### config.mk
export PLATFORM = ihp-sg13g2
export DESIGN_NAME = led_display_frame_scanner_flat
export DESIGN_NICKNAME = d
export VERILOG_FILES = /design/src/rtl/led_display_frame_scanner_pkg.sv /design/src/rtl/led_display_frame_scanner_if.sv /design/src/rtl/led_display_frame_scanner_plane_slicer.sv /design/src/rtl/led_display_frame_scanner.sv /design/src/flat_wrapper.sv
export SDC_FILE = /design/constraint.sdc
export NUM_CORES = 1
export LEC_CHECK = 0
export ABC_CLOCK_PERIOD_IN_PS = 2000
export BUFFER_PORTS_ARGS = -buffer_cell sg13g2_buf_2
export CORE_MARGIN = 22
export CORE_UTILIZATION = 34
export DETAILED_ROUTE_END_ITERATION = 6
export SLEW_MARGIN = 20
export SYNTH_ARGS = -nofsm -noshare
export SYNTH_HDL_FRONTEND = slang
export SYNTH_HIERARCHICAL = 1
export SYNTH_SLANG_ARGS = --single-unit
export TNS_END_PERCENT = 5
### constraint.sdc
create_clock -name clk_in -period 2 [get_ports clk_in]
set_input_delay 0.4 -clock clk_in [delete_from_list [all_inputs] [get_ports clk_in]]
set_output_delay 0.4 -clock clk_in [all_outputs]
set_load 0.01 [all_outputs]
### src/rtl/led_display_frame_scanner_pkg.sv
// Shared constants, row/pixel types and FSM states for the LED frame scanner.
package led_display_package;

  localparam int unsigned NUM_ROW_PIXELS = 32;
  localparam int unsigned NUM_COL_PIXELS = 64;
  localparam int unsigned COLOUR_DEPTH   = 4;

  localparam int unsigned NUM_SCAN_ROWS  = NUM_ROW_PIXELS / 2;
  localparam int unsigned PIXEL_WIDTH    = 3 * COLOUR_DEPTH;
  localparam int unsigned ROW_ADDR_WIDTH = $clog2(NUM_SCAN_ROWS);
  localparam int unsigned COL_ADDR_WIDTH = $clog2(NUM_COL_PIXELS);
  localparam int unsigned MEM_ADDR_WIDTH = 1 + ROW_ADDR_WIDTH + COL_ADDR_WIDTH;
  localparam int unsigned PLANE_WIDTH    = $clog2(COLOUR_DEPTH);

  // One read per column per half; one spare bit so the counter can reach the drain cycle.
  localparam int unsigned FETCH_COUNT    = 2 * NUM_COL_PIXELS;
  localparam int unsigned FETCH_WIDTH    = $clog2(FETCH_COUNT) + 1;

  localparam int unsigned RED_OFFSET     = 0;
  localparam int unsigned GREEN_OFFSET   = COLOUR_DEPTH;
  localparam int unsigned BLUE_OFFSET    = 2 * COLOUR_DEPTH;

  typedef struct packed {
    logic [NUM_COL_PIXELS-1:0] red_top;
    logic [NUM_COL_PIXELS-1:0] green_top;
    logic [NUM_COL_PIXELS-1:0] blue_top;
    logic [NUM_COL_PIXELS-1:0] red_bot;
    logic [NUM_COL_PIXELS-1:0] green_bot;
    logic [NUM_COL_PIXELS-1:0] blue_bot;
  } rgb_row_t;

  typedef enum logic [1:0] {
    StIdle,
    StFetch,
    StPresent
  } scanner_state_t;

  // Last repeat index of a bit-plane: plane p is shown 2^p times.
  function automatic logic [COLOUR_DEPTH-1:0] rep_limit(input logic [PLANE_WIDTH-1:0] plane);
    rep_limit = COLOUR_DEPTH'((32'd1 << plane) - 32'd1);
  endfunction

endpackage

### src/rtl/led_display_frame_scanner_if.sv
// Pixel-memory read port and row handshake between the scanner and its neighbours.
interface led_display_frame_scanner_if ();

  logic                                               mem_rd_en_out;
  logic [led_display_package::MEM_ADDR_WIDTH-1:0]     mem_addr_out;
  logic [led_display_package::PIXEL_WIDTH-1:0]        mem_data_in;
  led_display_package::rgb_row_t                      row_out;
  logic                                               row_valid_out;
  logic                                               row_ready_in;
  logic [led_display_package::ROW_ADDR_WIDTH-1:0]     row_address_out;
  logic                                               frame_start_out;
  logic                                               frame_done_out;

  modport master (
    output mem_rd_en_out,
    output mem_addr_out,
    input  mem_data_in,
    output row_out,
    output row_valid_out,
    input  row_ready_in,
    output row_address_out,
    output frame_start_out,
    output frame_done_out
  );

  modport slave (
    input  mem_rd_en_out,
    input  mem_addr_out,
    output mem_data_in,
    input  row_out,
    input  row_valid_out,
    output row_ready_in,
    input  row_address_out,
    input  frame_start_out,
    input  frame_done_out
  );

endinterface

### src/rtl/led_display_frame_scanner_plane_slicer.sv
// Picks one bit-plane out of a pixel word and writes it into the row register at one column.
module led_display_plane_slicer
  import led_display_package::*;
(
  input  logic                      clk_in,
  input  logic                      reset_in,
  input  logic                      wr_en,
  input  logic                      half,
  input  logic [COL_ADDR_WIDTH-1:0] col,
  input  logic [PLANE_WIDTH-1:0]    plane,
  input  logic [PIXEL_WIDTH-1:0]    pixel,
  output rgb_row_t                  row
);

  logic [COLOUR_DEPTH-1:0] red_chan;
  logic [COLOUR_DEPTH-1:0] green_chan;
  logic [COLOUR_DEPTH-1:0] blue_chan;
  logic                    red_bit;
  logic                    green_bit;
  logic                    blue_bit;
  rgb_row_t                row_q;

  always_comb begin
    red_chan   = pixel[RED_OFFSET +: COLOUR_DEPTH];
    green_chan = pixel[GREEN_OFFSET +: COLOUR_DEPTH];
    blue_chan  = pixel[BLUE_OFFSET +: COLOUR_DEPTH];
    red_bit    = red_chan[plane];
    green_bit  = green_chan[plane];
    blue_bit   = blue_chan[plane];
  end

  always_ff @(posedge clk_in) begin
    if (reset_in) begin
      row_q <= '0;
    end else if (wr_en) begin
      if (half) begin
        row_q.red_bot[col]   <= red_bit;
        row_q.green_bot[col] <= green_bit;
        row_q.blue_bot[col]  <= blue_bit;
      end else begin
        row_q.red_top[col]   <= red_bit;
        row_q.green_top[col] <= green_bit;
        row_q.blue_top[col]  <= blue_bit;
      end
    end
  end

  assign row = row_q;

endmodule

### src/rtl/led_display_frame_scanner.sv
// Scans the framebuffer one bit-plane row at a time and presents BCM-repeated rows to the phy.
module led_display_frame_scanner
  import led_display_package::*;
(
  input  logic                        clk_in,
  input  logic                        reset_in,
  input  logic                        enable_in,
  led_display_frame_scanner_if.master bus
);

  scanner_state_t            state_q, state_d;
  logic [ROW_ADDR_WIDTH-1:0] row_q, row_d;
  logic [PLANE_WIDTH-1:0]    plane_q, plane_d;
  logic [COLOUR_DEPTH-1:0]   rep_q, rep_d;
  logic [FETCH_WIDTH-1:0]    fetch_q, fetch_d;
  logic                      frame_start_q, frame_start_d;

  logic                      cap_en_q;
  logic                      cap_half_q;
  logic [COL_ADDR_WIDTH-1:0] cap_col_q;

  logic                      rd_en;
  logic                      row_valid;
  logic                      transfer;
  logic                      rep_last;
  logic                      plane_last;
  logic                      row_last;
  logic                      frame_done;
  rgb_row_t                  row_data;

  assign rd_en      = (state_q == StFetch) && !fetch_q[FETCH_WIDTH-1];
  assign row_valid  = (state_q == StPresent);
  assign transfer   = row_valid && bus.row_ready_in;
  assign rep_last   = (rep_q == rep_limit(plane_q));
  assign plane_last = (plane_q == PLANE_WIDTH'(COLOUR_DEPTH - 1));
  assign row_last   = (row_q == ROW_ADDR_WIDTH'(NUM_SCAN_ROWS - 1));

  always_ff @(posedge clk_in) begin
    if (reset_in) begin
      state_q       <= StIdle;
      row_q         <= '0;
      plane_q       <= '0;
      rep_q         <= '0;
      fetch_q       <= '0;
      frame_start_q <= 1'b0;
    end else begin
      state_q       <= state_d;
      row_q         <= row_d;
      plane_q       <= plane_d;
      rep_q         <= rep_d;
      fetch_q       <= fetch_d;
      frame_start_q <= frame_start_d;
    end
  end

  always_comb begin
    state_d       = state_q;
    row_d         = row_q;
    plane_d       = plane_q;
    rep_d         = rep_q;
    fetch_d       = fetch_q;
    frame_start_d = 1'b0;
    frame_done    = 1'b0;
    case (state_q)
      StIdle: begin
        if (enable_in) begin
          state_d       = StFetch;
          row_d         = '0;
          plane_d       = '0;
          rep_d         = '0;
          fetch_d       = '0;
          frame_start_d = 1'b1;
        end
      end
      StFetch: begin
        fetch_d = fetch_q + 1'b1;
        // Last read was on the previous cycle; its data lands in the row register this cycle.
        if (fetch_q == FETCH_WIDTH'(FETCH_COUNT)) begin
          state_d = StPresent;
        end
      end
      StPresent: begin
        if (transfer) begin
          if (!rep_last) begin
            rep_d = rep_q + 1'b1;
          end else begin
            rep_d   = '0;
            fetch_d = '0;
            state_d = StFetch;
            if (!plane_last) begin
              plane_d = plane_q + 1'b1;
            end else begin
              plane_d = '0;
              if (!row_last) begin
                row_d = row_q + 1'b1;
              end else begin
                row_d      = '0;
                frame_done = 1'b1;
                if (enable_in) begin
                  frame_start_d = 1'b1;
                end else begin
                  state_d = StIdle;
                end
              end
            end
          end
        end
      end
      default: state_d = StIdle;
    endcase
  end

  // Memory data arrives one cycle after the strobe, so the write target trails by one cycle.
  always_ff @(posedge clk_in) begin
    if (reset_in) begin
      cap_en_q   <= 1'b0;
      cap_half_q <= 1'b0;
      cap_col_q  <= '0;
    end else begin
      cap_en_q   <= rd_en;
      cap_half_q <= fetch_q[0];
      cap_col_q  <= fetch_q[COL_ADDR_WIDTH:1];
    end
  end

  led_display_plane_slicer u_slicer (
    .clk_in   (clk_in),
    .reset_in (reset_in),
    .wr_en    (cap_en_q),
    .half     (cap_half_q),
    .col      (cap_col_q),
    .plane    (plane_q),
    .pixel    (bus.mem_data_in),
    .row      (row_data)
  );

  assign bus.mem_rd_en_out   = rd_en;
  assign bus.mem_addr_out    = rd_en ? {fetch_q[0], row_q, fetch_q[COL_ADDR_WIDTH:1]} : '0;
  assign bus.row_out         = row_data;
  assign bus.row_valid_out   = row_valid;
  assign bus.row_address_out = row_q;
  assign bus.frame_start_out = frame_start_q;
  assign bus.frame_done_out  = frame_done;

endmodule
### src/flat_wrapper.sv
// flat-port wrapper written by rule: the top's interface ports become plain ports
module led_display_frame_scanner_flat import led_display_package::*;
  (clk_in, reset_in, enable_in, bus_mem_rd_en_out, bus_mem_addr_out, bus_mem_data_in, bus_row_out, bus_row_valid_out, bus_row_ready_in, bus_row_address_out, bus_frame_start_out, bus_frame_done_out);
  led_display_frame_scanner_if bus_i ();
  input  logic clk_in;
  input  logic reset_in;
  input  logic enable_in;
  output wire logic [$bits(bus_i.mem_rd_en_out)-1:0] bus_mem_rd_en_out;
  output wire logic [$bits(bus_i.mem_addr_out)-1:0] bus_mem_addr_out;
  input wire logic [$bits(bus_i.mem_data_in)-1:0] bus_mem_data_in;
  output wire logic [$bits(bus_i.row_out)-1:0] bus_row_out;
  output wire logic [$bits(bus_i.row_valid_out)-1:0] bus_row_valid_out;
  input wire logic [$bits(bus_i.row_ready_in)-1:0] bus_row_ready_in;
  output wire logic [$bits(bus_i.row_address_out)-1:0] bus_row_address_out;
  output wire logic [$bits(bus_i.frame_start_out)-1:0] bus_frame_start_out;
  output wire logic [$bits(bus_i.frame_done_out)-1:0] bus_frame_done_out;
  assign bus_mem_rd_en_out = bus_i.mem_rd_en_out;
  assign bus_mem_addr_out = bus_i.mem_addr_out;
  assign bus_i.mem_data_in = bus_mem_data_in;
  assign bus_row_out = bus_i.row_out;
  assign bus_row_valid_out = bus_i.row_valid_out;
  assign bus_i.row_ready_in = bus_row_ready_in;
  assign bus_row_address_out = bus_i.row_address_out;
  assign bus_frame_start_out = bus_i.frame_start_out;
  assign bus_frame_done_out = bus_i.frame_done_out;
  led_display_frame_scanner u_core (.clk_in(clk_in), .reset_in(reset_in), .enable_in(enable_in), .bus(bus_i));
endmodule
==> flow_summary.json, run 1 <==
{
  "cts_tree": "built",
  "dr_wl_metal4_um": 1200,
  "wl_per_cell_um": 31.8,
  "p_per_area_nw_per_um2": 408,
  "cp-start-kind": "flip-flop",
  "grt_max_degree": 9,
  "clockBufferDepth": 3,
  "crit_chain": "nand3b_1 > a21oi_2 > or3_1 > nand3_1 > nor2_1 > buf_2",
  "worst_pin_slew_ns": 0.486,
  "critPathRequiredTime_ns": 1.60,
  "dieArea_um2": 142000,
  "status": "complete, no violations",
  "end_kind": "output pin",
  "slowest_delay_ns": 0.26,
  "synth-seq-cells": 413,
  "root_buffer": "buf_16",
  "synth_comb_area_leader": "simple AND/OR/NAND/NOR gates",
  "syn-cell-area_um2": 37600,
  "placedCellCount": 2979,
  "netlist.area_leader.share_pct": 53.9,
  "busiest_layer": "Metal2",
  "dp_hpwl_um": 77900,
  "postCtsResizedCells": 0,
  "metal4_usage_pct": 0.0387,
  "io_pins": 419,
  "fp.coreArea_um2": 109000,
  "power_leakage_nw": 4130,
  "place.gp.congestion": 0.577,
  "wl_metal2_um": 49700,
  "rows": 87,
  "htreeDepth": 3,
  "final.period_utilization_pct": 91.3,
  "viasPerCell": 5.55,
  "die_w_um": 376,
  "final_util_pct": 42.6,
  "finalHoldViolCount": 0,
  "wl_metal3_um": 45900,
  "rsz0062_at_grt": "no",
  "finalClockSkew_ns": 0.00825,
  "cp_max_fo": 8,
  "fin_cells": 3045,
  "fin_hold_ws_ns": 0.298,
  "drive_above_1_share_pct": 21.9,
  "synth_area_leaders": "dfrbpq_1, a21oi_1, nand2b_1",
  "worstSetupPathType": "reg -> out",
  "num_antenna_cells": 0,
  "io_buffers": 418,
  "antenna_found_initial": 0,
  "arrival_ns": 1.43,
  "synth_largest_area_cell": "dfrbpq_1",
  "power.total_mw": 19.0,
  "min_path_type": "reg -> reg",
  "cap_viol_max_count": 0,
  "fin_tns_setup_ns": 0,
  "clk_latency_ns": 0.30,
  "wirelength_um": 96900,
  "syn_to_final_growth_pct": 24.0,
  "antenna_left": 0,
  "cts.sinks": 413,
  "cts.hold.buffers_added": 0,
  "grtUsageTotal_pct": 8.73,
  "seq_area_frac_synth_pct": 53.9,
  "nWellTaps": 0,
  "dr.pass1.iters": 5,
  "synth-simple-area-share_pct": 27.6,
  "synth_area_per_cell_um2": 17.9,
  "synth_ff_type": "dfrbpq_1",
  "drc_errors": 0,
  "overflow": 0,
  "synthMuxAreaShare_pct": 0.845,
  "yosys-top-cells-count": "dfrbpq_1, nand2_1, a21oi_1, nand2b_1, buf_1",
  "fmax_ghz": 0.548,
  "syn_inst": 2100,
  "ir_worst_vdd_v": 0.0131,
  "min_period_ns": 1.83,
  "dr_total_vias": 16906,
  "grt_pass1_wl_um": 139000,
  "yosysWarningCount": 5,
  "grt_pass1_vias": 17359,
  "finalNetCount": 3058,
  "metal2_usage_pct": 20.5,
  "synth_compound_gate_area_share_pct": 10.6,
  "yosysUniqueCellTypes": 40,
  "setup_viol": 0,
  "cts_buffers": 61,
  "yosys.area_share.xor_xnor_pct": 0.0773,
  "clkTransAtPathRegs_ns": 0.03,
  "synth_most_common_cell": "dfrbpq_1",
  "final_max_slew_viol_count": 0,
  "start_util_pct": 34.4,
  "crit_path_top_delay_cell": "dfrbpq_2",
  "die_y_um": 376,
  "relSlewSlack_pct": 80.6,
  "drv_fanout": 0,
  "postCtsSetupRepairBufs": 0,
  "metal3_usage_pct": 14.9,
  "drtIter0Drc": 813
}
==> registers in the layout, indices dropped and copies added, names as in the netlist <==
signal and flops:
u_core/bus.frame_start_out 1, u_core/bus.row_address_out 4, u_core/cap_col_q 6, u_core/cap_en_q 1
u_core/cap_half_q 1, u_core/fetch_q 8, u_core/plane_q 2, u_core/rep_q 4
u_core/state_q 2, u_core/u_slicer/row 384
==> placed cells by master, fill, tap and decap left out, types with 27 or more instances in the layout <==
cell / n
a21oi_1: 370
buf_1: 199
buf_16: 65
buf_2: 435
dfrbpq_1: 412
nand2_1: 400
nand2b_1: 370
nor4_2: 90
or2_1: 27
tiehi: 413
==> per-layer routing <==
metal | share of wire (%) | vias to the layer above
Metal3 | 47 | 168
Metal2 | 51 | 7897
Metal1 | - | 8841
Metal4 | 1.2 | 0
Metal5 | 0 | -
==> per-stage QoR <==
step,instance area (um^2),worst slack [ns]
finish,46600,0.174
global route,46600,0.0215
CTS,46600,0.0317
detailed placement,43600,0.374
global placement,43600,0.413
floorplan,40600,0.662
==> layout make-up <==
| cell class | instances | area, um^2 |
|---|---|---|
| timing repair buffer | 646 | 5620 |
| clock buffer | 66 | 2970 |
| fill | 6652 | 62700 |
| inverter | 13 | 70.8 |
| sequential | 413 | 20200 |
| tie | 413 | 3000 |
| multi-input combinational | 1494 | 14700 |
==> cells by family after synthesis <==
kind of cell	Yosys count
buffers and inverters	191
muxes	14
AOI/OAI and AO/OA	422
xor gates and xnor gates	2
DFF	413
other	2
and+or+nand+nor	1056
==> worst paths after layout <==
path	from	to	slack, ns	cells after the start
max reg2reg	u_core/cap_col_q[0]	u_core/u_slicer/row[121]	0.41	5
max	u_core/plane_q[0]	bus_frame_done_out	0.17	6
min	u_core/u_slicer/row[368]	u_core/u_slicer/row[368]	0.30	2
min reg2reg	u_core/u_slicer/row[368]	u_core/u_slicer/row[368]	0.30	2
==> worst max-delay path, delay by kind of cell, from the launching register on <==
kind	cells	cell delay (ns)
AND/OR/NAND/NOR	4	0.59
AO/OA/AOI/OAI	1	0.17
buffers and inverters	1	0.10
flip-flops	1	0.26
==> report_power, final <==
part | switching, mW | internal, mW | total [mW]
Sequential | 0.00744 | 11.2 | 11.2
Combinational | 0.351 | 0.0994 | 0.451
Clock | 2.57 | 4.76 | 7.33
Power figures use the tool's default switching activity.
==> run 2, diff against run 1 <==
--- a/config.mk
+++ b/config.mk
@@ -7,9 +7,11 @@
 export LEC_CHECK = 0
 export ABC_CLOCK_PERIOD_IN_PS = 2000
 export BUFFER_PORTS_ARGS = -buffer_cell sg13g2_buf_2
-export CORE_MARGIN = 22
+export CORE_MARGIN = 20
 export CORE_UTILIZATION = 34
 export DETAILED_ROUTE_END_ITERATION = 6
+export RECOVER_POWER = 100
+export SKIP_CTS_REPAIR_TIMING = 1
 export SLEW_MARGIN = 20
 export SYNTH_ARGS = -nofsm -noshare
 export SYNTH_HDL_FRONTEND = slang
==> flow_summary.json, run 2 (same netlist as run 1, synthesis figures left out) <==
{
  "finalHoldViolCount": 0,
  "wirelength_um": 94400,
  "final_cell_mix": "buf_1, tiehi, dfrbpq_1, nand2_1, a21oi_1",
  "finalClockSkew_ns": 0.00700,
  "p_per_area_nw_per_um2": 419,
  "dr_total_vias": 16839,
  "crit_path_top_delay_cell": "nor4_1",
  "min_path_type": "reg -> reg",
  "fmax_ghz": 0.551,
  "relSlewSlack_pct": 72.9,
  "dr.pass1.iters": 5,
  "setup_viol": 0,
  "dp_hpwl_um": 76800,
  "seqCellArea_um2": 20200,
  "dieArea_um2": 139000,
  "io_buffers": 418,
  "drc_errors": 0,
  "grtUsageTotal_pct": 8.64,
  "drv_fanout": 0,
  "final_max_slew_viol_count": 0,
  "min_period_ns": 1.81,
  "grt_pass1_vias": 17163,
  "finalNetCount": 3056,
  "wl_per_cell_um": 31.0,
  "rsz0062_at_grt": "no",
  "viasPerCell": 5.53,
  "largest_reg_flops": 384,
  "cp.buffers_inverters": 2,
  "cp_max_fo": 8,
  "path_delay_family": "simple AND/OR/NAND/NOR gates",
  "ir_worst_vdd_v": 0.00990,
  "drtIter0Drc": 785,
  "grt_max_degree": 9,
  "clockBufferDepth": 3,
  "io_pins": 419,
  "syn_to_final_growth_pct": 20.1,
  "cap_viol_max_count": 0,
  "antenna_left": 0,
  "final_common_cell": "buf_1",
  "crit_chain": "buf_1 > nand2b_1 > buf_1 > nor4_1 > nand2b_1 > a21oi_1",
  "die_y_um": 372,
  "final.period_utilization_pct": 90.7,
  "nWellTaps": 0,
  "arrival_ns": 1.97,
  "multi_input_area_um2": 14100,
  "slowest_delay_ns": 0.52,
  "drive_above_1_share_pct": 5.98,
  "fillers": 6858,
  "end_kind": "flip-flop",
  "antenna_found_initial": 0,
  "cts_buffers": 61,
  "worst_pin_slew_ns": 0.679,
  "root_buffer": "buf_16",
  "cp-start-kind": "flip-flop",
  "cts_tree": "built",
  "cts.sinks": 413,
  "final_util_pct": 41.3,
  "overflow": 0,
  "place.gp.congestion": 0.538,
  "worstSetupPathType": "reg -> reg",
  "rows": 87,
  "status": "complete, no violations",
  "clkTransAtPathRegs_ns": 0.03,
  "critPathRequiredTime_ns": 2.16,
  "die_w_um": 372,
  "start_util_pct": 34.4,
  "num_antenna_cells": 0,
  "fin_tns_setup_ns": 0,
  "clk_latency_ns": 0.29,
  "grt_pass1_wl_um": 136000,
  "fp.coreArea_um2": 109000,
  "power_leakage_nw": 4170,
  "htreeDepth": 3
}
[run 2: final cells by class]
type / count / share of cell area [%]
Clock buffer: 66 / 6.59
Inverter: 13 / 0.157
Multi-Input combinational cell: 1494 / 31.2
Sequential cell: 413 / 44.9
Tie cell: 413 / 6.64
Timing Repair Buffer: 644 / 10.6
[run 2: final timing paths]
kind	endpoint	startpoint	slack, ns	cells after the start
worst max register to register	u_core/u_slicer/row[195]	u_core/cap_col_q[1]	0.19	6
worst min-delay path	u_core/cap_col_q[0]	u_core/fetch_q[1]	0.29	1
worst max-delay path	u_core/u_slicer/row[195]	u_core/cap_col_q[1]	0.19	6
worst min register to register	u_core/cap_col_q[0]	u_core/fetch_q[1]	0.29	1
[run 2: where the power goes]
group	switching, mW	internal (mW)	total (mW)
combinational	0.341	0.0874	0.429
sequential	0.00681	11.2	11.2
clock	2.52	4.76	7.28
[run 2: layer usage]
metal	track usage, %	wire length, um	vias up
Metal5	0	0	-
Metal4	0.0426	1410	0
Metal3	15.1	45100	211
Metal2	19.9	47900	7793
Metal1	-	-	8835
[run 2: per-stage QoR]
stage / cell area [um^2] / cells / hold slack [ns] / setup slack (ns) / power [mW]
floorplan: 40600 / 2511 / 0.298 / 0.662 / 11.6
finish: 45100 / 3043 / 0.292 / 0.186 / 18.9
detailed placement: 43600 / 2977 / 0.288 / 0.368 / 11.7
CTS: 46600 / 3043 / 0.272 / 0.0689 / 19.0
global placement: 43600 / 2977 / 0.286 / 0.424 / 11.7
global route: 45100 / 3043 / 0.264 / 0.0117 / 19.4
[run 2: worst reg2reg max path, stage delays in order, from the launching register on]
cell and delay (ns):
dfrbpq_1 0.27, buf_1 0.21, nand2b_1 0.20, buf_1 0.23, nor4_1 0.53, nand2b_1 0.18, a21oi_1 0.08
==> run 3, diff against run 2 <==
--- a/config.mk
+++ b/config.mk
@@ -8,8 +8,9 @@
 export ABC_CLOCK_PERIOD_IN_PS = 2000
 export BUFFER_PORTS_ARGS = -buffer_cell sg13g2_buf_2
 export CORE_MARGIN = 20
-export CORE_UTILIZATION = 34
+export CORE_UTILIZATION = 60
 export DETAILED_ROUTE_END_ITERATION = 6
+export PLACE_DENSITY = 0.87
 export RECOVER_POWER = 100
 export SKIP_CTS_REPAIR_TIMING = 1
 export SLEW_MARGIN = 20
==> flow_summary.json, run 3 (same netlist as run 1, synthesis figures left out) <==
{
  "wl_per_cell_um": 30.5,
  "reg2reg_depth": 7,
  "min_path_type": "in -> reg",
  "cts_tree": "built",
  "die_w_um": 290,
  "arrival_ns": 2.12,
  "fin_tns_setup_ns": 0,
  "syn_to_final_growth_pct": 19.0,
  "min_period_ns": 1.90,
  "die_y_um": 290,
  "fmax_ghz": 0.525,
  "worstSetupPathType": "reg -> reg",
  "dr_total_vias": 17973,
  "io_buffers": 418,
  "cp-start-kind": "flip-flop",
  "hold_end": "u_core/state_q[1]",
  "rsz0062_at_grt": "no",
  "dp_slack_ns": 0.335,
  "reg2reg_to": "u_core/u_slicer/row[93]",
  "dieArea_um2": 84200,
  "cp_max_fo": 8,
  "finalClockSkew_ns": 0.0179,
  "clock_power_share_pct": 37.0,
  "relSlewSlack_pct": 71.2,
  "wirelength_um": 92400,
  "status": "complete, no violations",
  "dr.pass1.iters": 5,
  "grt_pass1_wl_um": 137000,
  "critPathRequiredTime_ns": 2.21,
  "rows": 65,
  "end_kind": "flip-flop",
  "io_pins": 419,
  "final_max_slew_viol_count": 0,
  "ir_worst_vdd_v": 0.0102,
  "grt_pass1_vias": 17752,
  "root_buffer": "buf_8",
  "num_antenna_cells": 0,
  "cap_viol_max_count": 0,
  "antenna_left": 0,
  "drtIter0Drc": 1270,
  "clkTransAtPathRegs_ns": 0.03,
  "grtUsageTotal_pct": 13.8,
  "drv_fanout": 0,
  "antenna_found_initial": 0,
  "clockBufferDepth": 3,
  "cts_buffers": 61,
  "worst_pin_slew_ns": 0.722,
  "start_util_pct": 61.3,
  "final.setup.worst_slack_ns": 0.0959,
  "placedCellCount": 2964,
  "final.period_utilization_pct": 95.2,
  "timing.rr.start": "u_core/plane_q[1]",
  "clk_latency_ns": 0.35,
  "final_cell_mix": "buf_1, tiehi, dfrbpq_1, nand2_1, a21oi_1",
  "multi_input_area_um2": 14000,
  "p_per_area_nw_per_um2": 413,
  "switchingPower_mw": 2.79,
  "seqCellArea_um2": 20200,
  "fp.coreArea_um2": 61300,
  "htreeDepth": 3,
  "combPwrFrac_pct": 2.3,
  "power_leakage_nw": 1250,
  "setup_viol": 0,
  "dp_hpwl_um": 73500,
  "finalNetCount": 3043,
  "internal-power_mw": 15.7,
  "finalHoldViolCount": 0,
  "place.gp.congestion": 0.609,
  "overflow": 0,
  "nWellTaps": 0,
  "pwr-share-seq_pct": 60.7,
  "final_common_cell": "buf_1",
  "fillers": 2864,
  "reg2reg_slack_ns": 0.1,
  "fin_cells": 3030,
  "largest_reg_flops": 384,
  "drive_above_1_share_pct": 5.64,
  "post-route-cell-area_um2": 44700,
  "drc_errors": 0,
  "viasPerCell": 5.93,
  "dpl-instance-area_um2": 43500,
  "grt_max_degree": 9,
  "hold_depth": 2,
  "power.total_mw": 18.5,
  "swShare_pct": 15.1,
  "holdCritStartpoint": "reset_in",
  "cts.sinks": 413
}
==> run 3: cell types whose count changed in the layout (fill, tap and decap cells not counted), sizes merged <==
cell,before,now
buf,710,697
==> run 3: stage by stage <==
step | util, % | hold slack (ns)
after CTS | 75.5 | 0.213
after global placement | 71.0 | 0.285
after detailed placement | 71.0 | 0.292
after global routing | 72.9 | 0.242
final | 72.9 | 0.276
after floorplan | - | 0.298
==> run 3: how the worst max path moves through the flow <==
| stage | start | endpoint | cells past startpoint |
|---|---|---|---|
| after global routing | u_core/plane_q[1] | u_core/u_slicer/row[86] | 7 |
| final | u_core/plane_q[1] | u_core/u_slicer/row[93] | 7 |
| after CTS | u_core/plane_q[0] | bus_frame_done_out | 6 |
| after floorplan | u_core/plane_q[0] | bus_frame_done_out | 6 |
| after global placement | u_core/cap_col_q[0] | u_core/u_slicer/row[85] | 6 |
| after detailed placement | u_core/cap_col_q[0] | u_core/u_slicer/row[21] | 6 |
==> run 3: cell type report <==
| class | instances | share of cell area, % |
|---|---|---|
| sequential | 413 | 45.2 |
| multi-input combinational | 1494 | 31.2 |
| tie | 413 | 6.70 |
| timing repair buffer | 631 | 10.5 |
| inverter | 13 | 0.158 |
| clock buffer | 66 | 6.21 |
==> run 3: power groups by stage <==
| stage | registers, mW | clock network (mW) | logic, mW |
|---|---|---|---|
| floorplan | 11.3 | 0 | 0.312 |
| global placement | 11.3 | 0 | 0.419 |
| detailed placement | 11.3 | 0 | 0.428 |
| CTS | 11.2 | 6.82 | 0.430 |
| global route | 11.2 | 7.10 | 0.478 |
| finish | 11.2 | 6.83 | 0.432 |
==> run 3: metal layers <==
| layer | vias to the layer above | track usage [%] | routed length [um] |
|---|---|---|---|
| Metal1 | 8815 | - | - |
| Metal3 | 591 | 21.9 | 41800 |
| Metal5 | - | 0 | 67 |
| Metal4 | 9 | 0.671 | 3850 |
| Metal2 | 8558 | 33.8 | 46600 |
==> run 3: critical path: stages, from the launching register on <==
cell and delay [ns]:
dfrbpq_1 0.23, buf_1 0.20, mux4_1 0.29, buf_1 0.25, buf_1 0.28, buf_1 0.27
nand2_1 0.13, a21oi_1 0.09
